==> config.mk <==
export PLATFORM = ihp-sg13g2
export DESIGN_NAME = register_file_mp
export DESIGN_NICKNAME = d
export VERILOG_FILES = /design/src/rtl/register_file_mp.sv
export SDC_FILE = /design/constraint.sdc
export NUM_CORES = 1
export LEC_CHECK = 0
export ABC_AREA = 1
export BUFFER_PORTS_ARGS = -buffer_cell sg13g2_buf_2
export CAP_MARGIN = 20
export CELL_PAD_IN_SITES_DETAIL_PLACEMENT = 1
export CELL_PAD_IN_SITES_GLOBAL_PLACEMENT = 1
export CORE_UTILIZATION = 30
export CTS_CLUSTER_DIAMETER = 120
export DETAILED_ROUTE_END_ITERATION = 10
export GPL_TIMING_DRIVEN = 1
export PLACE_DENSITY = 0.6
export SLEW_MARGIN = 20
export SYNTH_ARGS = -nofsm -noshare
export SYNTH_HDL_FRONTEND = slang
export SYNTH_SLANG_ARGS = --single-unit
==> constraint.sdc <==
create_clock -name clock -period 2.8 [get_ports clock]
set_input_delay 0.28 -clock clock [delete_from_list [all_inputs] [get_ports clock]]
set_output_delay 0.28 -clock clock [all_outputs]
set_load 0.03 [all_outputs]
==> src/rtl/register_file_mp.sv <==
// register_file_mp: two-read-port register file with write bypass, per-register reservation bits and a mirrored output register
module register_file_mp #(
    parameter int WIDTH = 8,
    parameter int DEPTH = 4,
    parameter int OUT_IDX = DEPTH - 1,
    localparam int AW = $clog2(DEPTH)
) (
    input  logic             clock,
    input  logic             reset,
    input  logic             we,
    input  logic [AW-1:0]    waddr,
    input  logic [WIDTH-1:0] wdata,
    input  logic             re_a,
    input  logic [AW-1:0]    raddr_a,
    input  logic             re_b,
    input  logic [AW-1:0]    raddr_b,
    output logic [WIDTH-1:0] rdata_a,
    output logic [WIDTH-1:0] rdata_b,
    output logic             rvalid_a,
    output logic             rvalid_b,
    output logic             busy_a,
    output logic             busy_b,
    input  logic             rsv_en,
    input  logic [AW-1:0]    rsv_addr,
    output logic [WIDTH-1:0] output_reg
);
    localparam logic [AW:0] DL = (AW + 1)'(DEPTH);
    localparam logic [AW-1:0] OI = AW'(OUT_IDX);
    logic [WIDTH-1:0] mem [DEPTH];
    logic [DEPTH-1:0] pend, pend_nx;
    logic w_ok, s_ok, a_ok, b_ok;
    logic [WIDTH-1:0] rd_a, rd_b;
    assign w_ok = we && ({1'b0, waddr} < DL);
    assign s_ok = rsv_en && ({1'b0, rsv_addr} < DL);
    assign a_ok = {1'b0, raddr_a} < DL;
    assign b_ok = {1'b0, raddr_b} < DL;
    // the set is applied after the clear so a same-cycle reservation wins
    always_comb begin
        pend_nx = pend;
        if (w_ok) pend_nx[waddr] = 1'b0;
        if (s_ok) pend_nx[rsv_addr] = 1'b1;
    end
    assign rd_a = !a_ok ? '0 : (w_ok && waddr == raddr_a) ? wdata : mem[raddr_a];
    assign rd_b = !b_ok ? '0 : (w_ok && waddr == raddr_b) ? wdata : mem[raddr_b];
    assign output_reg = mem[OI];
    always_ff @(posedge clock) begin
        if (reset) begin
            for (int i = 0; i < DEPTH; i++) mem[i] <= '0;
            pend     <= '0;
            rdata_a  <= '0;
            rdata_b  <= '0;
            rvalid_a <= 1'b0;
            rvalid_b <= 1'b0;
            busy_a   <= 1'b0;
            busy_b   <= 1'b0;
        end else begin
            if (w_ok) mem[waddr] <= wdata;
            pend     <= pend_nx;
            rvalid_a <= re_a;
            rvalid_b <= re_b;
            if (re_a) begin
                rdata_a <= rd_a;
                busy_a  <= a_ok && pend_nx[raddr_a];
            end
            if (re_b) begin
                rdata_b <= rd_b;
                busy_b  <= b_ok && pend_nx[raddr_b];
            end
        end
    end
endmodule

==> ihp-sg13g2_excerpts/config.mk <==
# Some lines of ihp-sg13g2/config.mk
# The design's config.mk overrides what is set with ?=.
export DONT_USE_CELLS += \
sg13g2_lgcp_1 \
sg13g2_sighold \
sg13g2_slgcp_1 \
sg13g2_dfrbp_2
export MIN_ROUTING_LAYER    ?= Metal2
export MAX_ROUTING_LAYER    ?= Metal5
==> ihp-sg13g2_excerpts/tech.lef <==
# Some lines of ihp-sg13g2/lef/sg13g2_tech.lef
LAYER Metal2
  TYPE ROUTING ;
  DIRECTION VERTICAL ;
  PITCH 0.48 ;
  WIDTH 0.20 ;
END Metal2
LAYER Metal3
  TYPE ROUTING ;
  DIRECTION HORIZONTAL ;
  PITCH 0.42 ;
  WIDTH 0.20 ;
END Metal3
LAYER Metal4
  TYPE ROUTING ;
  DIRECTION VERTICAL ;
  PITCH 0.48 ;
  WIDTH 0.20 ;
END Metal4
LAYER Metal5
  TYPE ROUTING ;
  DIRECTION HORIZONTAL ;
  PITCH 0.42 ;
  WIDTH 0.20 ;
END Metal5
# Some lines of ihp-sg13g2/lef/sg13g2_stdcell.lef
SITE CoreSite
  CLASS CORE ;
  SIZE 0.48 BY 3.78 ;
END CoreSite
==> ihp-sg13g2_excerpts/setRC.tcl <==
# Some lines of ihp-sg13g2/setRC.tcl
# kohm/um and pF/um, for estimates until the routed wires are extracted.
set_layer_rc -layer Metal2 -resistance 2.53519E-03 -capacitance 1.69121E-04
set_layer_rc -layer Metal3 -resistance 1.54329E-03 -capacitance 1.82832E-04
set_layer_rc -layer Metal4 -resistance 6.31424E-04 -capacitance 1.66454E-04
set_layer_rc -layer Metal5 -resistance 6.84051E-04 -capacitance 8.57431E-05
set_wire_rc -signal -resistance 2.07259E-03 -capacitance 1.73072E-04
set_wire_rc -clock -resistance 2.48603E-03 -capacitance 1.44812E-04
==> ihp-sg13g2_excerpts/cells.lib <==
/* Parts of the Liberty data used for synthesis and timing (excerpt, values as in the source).
   Cells: for some kinds of gate, the type with the most instances after synthesis. It also covers
   part of the worst setup path after synthesis. Some of that path's arcs have their delay table,
   with only the index points near the path's slews and loads. Other cells, attributes and tables
   are omitted. */
/* ihp-sg13g2/lib/sg13g2_stdcell_typ_1p20V_25C.lib */
library (sg13g2_stdcell_typ_1p20V_25C) {
  delay_model : table_lookup;
  capacitive_load_unit (1,pf);
  leakage_power_unit : "1pW";
  time_unit : "1ns";
  voltage_unit : "1V";
  input_threshold_pct_fall : 50;
  input_threshold_pct_rise : 50;
  nom_temperature : 25;
  nom_voltage : 1.2;
  output_threshold_pct_fall : 50;
  output_threshold_pct_rise : 50;
  slew_lower_threshold_pct_fall : 20;
  slew_lower_threshold_pct_rise : 20;
  slew_upper_threshold_pct_fall : 80;
  slew_upper_threshold_pct_rise : 80;
  operating_conditions (sg13g2_stdcell_typ_1p20V_25C) {
    process : 1;
    temperature : 25;
    voltage : 1.2;
  }
  lu_table_template (TIMING_DELAY_7x7ds1) {
    variable_1 : input_net_transition;
    variable_2 : total_output_net_capacitance;
  }
  cell (sg13g2_buf_8) {
    area : 23.5872;
    pin (X) {
      direction : "output";
      function : "A";
      timing () {
        related_pin : "A";
        timing_sense : positive_unate;
        timing_type : combinational;
        cell_fall (TIMING_DELAY_7x7ds1) {
          index_1 ("0.0186, 0.0966");
          index_2 ("0.001, 0.1872");
          values ( \
            "0.0630408, 0.128584", \
            "0.100198, 0.166951" \
          );
        }
      }
    }
    pin (A) {
      direction : "input";
      capacitance : 0.00856578;
    }
  }
  cell (sg13g2_dfrbpq_1) {
    area : 48.9888;
    cell_leakage_power : 510.516;
    pin (Q) {
      direction : "output";
      function : "IQ";
    }
    pin (CLK) {
      direction : "input";
      capacitance : 0.00276968;
    }
    pin (D) {
      direction : "input";
      capacitance : 0.00141962;
    }
    pin (RESET_B) {
      direction : "input";
      capacitance : 0.00508666;
    }
    ff (IQ,IQN) {
      clear : "RESET_B'";
      clocked_on : "CLK";
      next_state : "D";
    }
  }
  cell (sg13g2_inv_1) {
    area : 5.4432;
    cell_leakage_power : 63.0032;
    pin (Y) {
      direction : "output";
      function : "!(A)";
    }
    pin (A) {
      direction : "input";
      capacitance : 0.00286745;
    }
  }
  cell (sg13g2_inv_8) {
    area : 18.144;
    pin (Y) {
      direction : "output";
      function : "!(A)";
      timing () {
        related_pin : "A";
        timing_sense : negative_unate;
        timing_type : combinational;
        cell_rise (TIMING_DELAY_7x7ds1) {
          index_1 ("0.0186, 0.0966");
          index_2 ("0.001, 0.1872");
          values ( \
            "0.0163317, 0.0846279", \
            "0.0300496, 0.127015" \
          );
        }
      }
    }
    pin (A) {
      direction : "input";
      capacitance : 0.0224507;
    }
  }
  cell (sg13g2_nand2_1) {
    area : 7.2576;
    cell_leakage_power : 81.2456;
    pin (Y) {
      direction : "output";
      function : "!(A*B)";
      timing () {
        related_pin : "A";
        timing_sense : negative_unate;
        timing_type : combinational;
        cell_rise (TIMING_DELAY_7x7ds1) {
          index_1 ("0.0966, 0.174");
          index_2 ("0.001, 0.0234");
          values ( \
            "0.0437056, 0.129513", \
            "0.0541793, 0.163308" \
          );
        }
      }
    }
    pin (A) {
      direction : "input";
      capacitance : 0.00288593;
    }
    pin (B) {
      direction : "input";
      capacitance : 0.00297812;
    }
  }
  cell (sg13g2_nand2_2) {
    area : 10.8864;
    pin (Y) {
      direction : "output";
      function : "!(A*B)";
      timing () {
        related_pin : "A";
        timing_sense : negative_unate;
        timing_type : combinational;
        cell_fall (TIMING_DELAY_7x7ds1) {
          index_1 ("0.0186, 0.0966");
          index_2 ("0.001, 0.0468");
          values ( \
            "0.027759, 0.128487", \
            "0.0486642, 0.169885" \
          );
        }
      }
      timing () {
        related_pin : "B";
        timing_sense : negative_unate;
        timing_type : combinational;
        cell_fall (TIMING_DELAY_7x7ds1) {
          index_1 ("0.0966, 0.174, 0.3294");
          index_2 ("0.001, 0.0468");
          values ( \
            "0.0573555, 0.170153", \
            "0.0707263, 0.201703", \
            "0.0874377, 0.253501" \
          );
        }
      }
    }
    pin (A) {
      direction : "input";
      capacitance : 0.00559162;
    }
    pin (B) {
      direction : "input";
      capacitance : 0.00571313;
    }
  }
  cell (sg13g2_nor2_2) {
    area : 10.8864;
    pin (Y) {
      direction : "output";
      function : "!(A+B)";
      timing () {
        related_pin : "B";
        timing_sense : negative_unate;
        timing_type : combinational;
        cell_rise (TIMING_DELAY_7x7ds1) {
          index_1 ("0.0186, 0.0966");
          index_2 ("0.001, 0.0234");
          values ( \
            "0.0310609, 0.0993172", \
            "0.0515849, 0.133242" \
          );
        }
      }
    }
    pin (A) {
      direction : "input";
      capacitance : 0.00580332;
    }
    pin (B) {
      direction : "input";
      capacitance : 0.00560432;
    }
  }
  cell (sg13g2_o21ai_1) {
    area : 9.072;
    cell_leakage_power : 126.64;
    pin (Y) {
      direction : "output";
      function : "!((A1+A2)*B1)";
    }
    pin (A1) {
      direction : "input";
      capacitance : 0.00337155;
    }
    pin (A2) {
      direction : "input";
      capacitance : 0.0033406;
    }
    pin (B1) {
      direction : "input";
      capacitance : 0.00320963;
    }
  }
  cell (sg13g2_xnor2_1) {
    area : 14.5152;
    pin (Y) {
      direction : "output";
      function : "!(A^B)";
      timing () {
        related_pin : "B";
        timing_sense : non_unate;
        timing_type : combinational;
        cell_rise (TIMING_DELAY_7x7ds1) {
          index_1 ("0.0186, 0.0966");
          index_2 ("0.0234, 0.039");
          values ( \
            "0.18021, 0.270233", \
            "0.216223, 0.306536" \
          );
        }
      }
    }
    pin (A) {
      direction : "input";
      capacitance : 0.00562179;
    }
    pin (B) {
      direction : "input";
      capacitance : 0.00508831;
    }
  }
}
Cells and area after synthesis, for the excerpt's cell types
{"lib_cell": "nand2_1", "n": 82, "area_um2": 595.1}
{"lib_cell": "o21ai_1", "n": 58, "area_um2": 526.2}
{"lib_cell": "dfrbpq_1", "n": 56, "area_um2": 2743.4}
{"lib_cell": "inv_1", "n": 46, "area_um2": 250.4}
{"lib_cell": "xnor2_1", "n": 3, "area_um2": 43.5}
{"lib_cell": "nand2_2", "n": 3, "area_um2": 32.7}
{"lib_cell": "nor2_2", "n": 2, "area_um2": 21.8}
{"lib_cell": "buf_8", "n": 1, "area_um2": 23.6}
{"lib_cell": "inv_8", "n": 1, "area_um2": 18.1}
{"lib_cell": "types not in the excerpt (10)", "n": 167, "area_um2": 1520.2}
{"lib_cell": "all cells", "n": 419, "area_um2": 5774.9}

Cell delays on the worst setup path before layout
No wires, ideal clock.
{"block": "synth_path_start", "path_kind": "input to register", "input_arrival_ns": 0.2800}
{"lib_cell": "buf_8", "arc": "A->X", "edge_in_out": "fall->fall", "input_slew_ns": 0.0000, "fanout": 8, "load_pF": 0.0414, "arc_delay_ns": 0.0684, "t_out_ns": 0.3484}
{"lib_cell": "inv_8", "arc": "A->Y", "edge_in_out": "fall->rise", "input_slew_ns": 0.0304, "fanout": 6, "load_pF": 0.0204, "arc_delay_ns": 0.0260, "t_out_ns": 0.3743}
{"lib_cell": "nand2_2", "arc": "A->Y", "edge_in_out": "rise->fall", "input_slew_ns": 0.0202, "fanout": 9, "load_pF": 0.0282, "arc_delay_ns": 0.0884, "t_out_ns": 0.4627}
{"lib_cell": "nor2_2", "arc": "B->Y", "edge_in_out": "fall->rise", "input_slew_ns": 0.0935, "fanout": 2, "load_pF": 0.0102, "arc_delay_ns": 0.0842, "t_out_ns": 0.5468}
{"lib_cell": "xnor2_1", "arc": "B->Y", "edge_in_out": "rise->rise", "input_slew_ns": 0.0716, "fanout": 9, "load_pF": 0.0308, "arc_delay_ns": 0.2475, "t_out_ns": 0.7943}
{"lib_cell": "nand2_2", "arc": "B->Y", "edge_in_out": "rise->fall", "input_slew_ns": 0.2820, "fanout": 8, "load_pF": 0.0228, "arc_delay_ns": 0.1561, "t_out_ns": 0.9504}
{"lib_cell": "nand2_1", "arc": "A->Y", "edge_in_out": "fall->rise", "input_slew_ns": 0.1156, "fanout": 1, "load_pF": 0.0029, "arc_delay_ns": 0.0542, "t_out_ns": 1.0046}
{"lib_cell": "nand2_1", "arc": "A->Y", "edge_in_out": "rise->fall", "input_slew_ns": 0.0417, "fanout": 1, "load_pF": 0.0028, "arc_delay_ns": 0.0451, "t_out_ns": 1.0497}
{"lib_cell": "nor2b_1", "arc": "A->Y", "edge_in_out": "fall->rise", "input_slew_ns": 0.0426, "fanout": 1, "load_pF": 0.0030, "arc_delay_ns": 0.0546, "t_out_ns": 1.1043}
{"lib_cell": "nor2b_1", "arc": "A->Y", "edge_in_out": "rise->fall", "input_slew_ns": 0.0484, "fanout": 1, "load_pF": 0.0014, "arc_delay_ns": 0.0312, "t_out_ns": 1.1354}
{"block": "synth_capture", "arrival_ns": 1.1354, "t_required_ns": 2.6822, "setup_slack_ns": 1.5468}

==> results.py <==
metrics = {
    "status": {
        "status": "finished clean",
    },
    "synthesis": {
        "yosysSeqAreaShare": 0.475,
        "avgSynthCellArea_um2": 13.8,
        "ys_warn_count": 1,
        "ys_types": 19,
        "synthesis.area_mm2": 0.00578,
        "ys_seq_elements": 56,
        "synthCells": 419,
    },
    "place": {
        "place_inst": 531,
        "dp_hpwl_mm": 12.0,
        "io_buffers": 49,
        "gp_congestion": 0.508,
    },
    "clock_network": {
        "clock-sinks": 56,
        "cts_resized": 0,
        "cts_buffer_depth": 2,
        "cts.clk_slew.worst_paths_ps": 60,
        "cts_setup_buffers": 0,
        "cts-root-buf": "buf_4",
        "clk_latency_ps": 250,
        "htreeDepth": 3,
        "cts_tree": "built",
        "cts-hold-fix-buffers": 0,
        "cts_buffers": 9,
    },
    "timing": {
        "setup_viol": 0,
        "fmax_ghz": 0.645,
        "rsz0062_at_grt": "false",
        "min_period_over_period": 0.554,
        "drv_fanout": 0,
        "hold_viol": 0,
        "holdWs_ps": 209,
        "fin_skew_ps": 7.97,
        "fin_crit_ps": 1550,
        "slew_headroom": 0.830,
        "slew_viol_final": 0,
        "setup-tns-final_ps": 0,
        "worst_pin_slew_ps": 427,
    },
    "grt": {
        "overflow": 0,
        "grt_pass1_vias": 3307,
        "grt.metal3_usage": 0.118,
        "use_metal4": 0.00105,
        "grt_pass1_wl_mm": 23.6,
        "globalRoutemetal2Util": 0.167,
        "antenna_found_initial": 0,
        "grt_max_degree": 9,
        "grt_usage": 0.0702,
        "top_usage_layer": "Metal2",
    },
    "floorplan": {
        "num_rows": 36,
        "die_w_um": 174,
        "tapcell.inserted": 0,
        "dieArea_mm2": 0.0302,
        "die_h_um": 174,
        "core_mm2": 0.0188,
        "ios": 50,
        "initial_core_util": 0.307,
    },
    "route": {
        "ant_nets": 0,
        "wl_mm": 15.2,
        "wl_per_cell_um": 28.2,
        "drtIter0Drc": 171,
        "drc": 0,
        "vias": 3053,
        "first_pass_iters": 4,
        "via_per_inst": 5.65,
    },
    "critical_path": {
        "critPathBufInv": 5,
        "r2r_slack_ps": 1910,
        "cp_common_cell": "buf_1",
        "cpPeakStageDelay_ps": 200,
        "arrival_ps": 1680,
        "critPathRequiredTime_ps": 2930,
        "start_kind": "input port",
        "cp-end-kind": "flip-flop",
        "path_max_fanout": 8,
        "path_delay_family": "buffers and inverters",
        "worstSetupPathType": "input port to flip-flop",
        "crit_chain": "buf_2, buf_1, buf_1, inv_8, nand2_2, nor2_2, xnor2_1, buf_1, nand2_2, nand2_1, nand2_1, nor2b_1, nor2b_1",
        "slowest_stage": "buf_1",
    },
    "final_layout": {
        "layout.nets": 564,
        "antenna_cells": 0,
        "fin_cells": 540,
        "post-route-util": 0.361,
        "area_delta_synth_final_pct": 17.6,
        "drive_above_1_share": 0.119,
    },
    "power": {
        "total_power_mw": 1.66,
        "p_leak_nw": 716,
        "peakVddDrop_mv": 3.60,
        "p_per_area_mw_per_mm2": 245,
    },
    "flow_run": {
        "cap_viol_max_count": 0,
    },
    "worst_hold_path": {
        "hold_class": "input port to flip-flop",
    },
}
cells in the mapped netlist:
master / instances / area [um^2]
nand2_1: 82 / 595
o21ai_1: 58 / 526
dfrbpq_1: 56 / 2740
inv_1: 46 / 250
a21oi_1: 36 / 327
nor2b_1: 34 / 308
nand3_1: 32 / 290
nor2_1: 32 / 232
buf_1: 14 / 102
a22oi_1: 8 / 86.8
mux2_1: 8 / 145
nand2_2: 3 / 32.7
xnor2_1: 3 / 43.5
nor2_2: 2 / 21.8
buf_2: 1 / 9.07
buf_8: 1 / 23.6
inv_8: 1 / 18.1
nand3b_1: 1 / 12.7
tiehi: 1 / 7.26
metal layers:
| layer | vias up | wire length (um) |
|---|---|---|
| Metal4 | 0 | 317 |
| Metal2 | 1413 | 7640 |
| Metal3 | 40 | 7290 |
| Metal1 | 1600 | - |
| Metal5 | - | 0 |
cell usage in the layout (no fill, tap or decap), types with 32 or more instances in the layout:
cell	n
nand2_1	82
o21ai_1	58
dfrbpq_1	56
tiehi	56
buf_2	49
inv_1	46
a21oi_1	36
nor2b_1	34
nand3_1	32
nor2_1	32
power breakdown:
group / internal [mW] / switching, mW
clock network: 0.119 / 0.187
logic: 0.0722 / 0.147
registers: 1.12 / 0.0151
total: 1.31 / 0.349
worst reg2reg max path, stage delays in order, from the launching register on:
cell	delay (ps)
dfrbpq_1	230
o21ai_1	80
o21ai_1	190
nor2b_1	160
nor2_1	60
nor2_1	50
final cells by class:
cell class	instances	area, um^2
clock buffer	9	131
fill	1439	12000
inverter	47	269
multi-input combinational	299	2620
sequential	56	2740
tie	56	406
timing repair buffer	73	619
metrics by stage:
stage | setup slack (ps) | area [um^2]
floorplan | 1550 | 6170
global placement | 1020 | 6660
detailed placement | 996 | 6660
CTS | 1260 | 6790
global route | 1120 | 6790
finish | 1250 | 6790
flip-flops by register name (all words and copies together) (netlist names):
name,flops
mem,32
rdata_a,8
rdata_b,8
pend,4
busy_a,1
busy_b,1
rvalid_a,1
rvalid_b,1
final timing paths:
path / startpoint / end / cells after the start
min reg2reg: mem[2][0] / mem[2][0] / 2
min: reset / rvalid_a / 2
max: reset / rdata_a[3] / 13
max reg2reg: mem[3][0] / rdata_b[0] / 5
kinds of logic (layout without fill, tap and decap cells):
logic type,count (synthesis),after routing,share of synthesized area
buf+inv,63,129,0.0697
flops,56,56,0.475
compound gates,102,102,0.163
other cells,1,56,0.00126
mux,8,8,0.0251
simple gates,186,186,0.259
xor+xnor,3,3,0.00754
No activity file was read; power rests on OpenSTA's default activity.
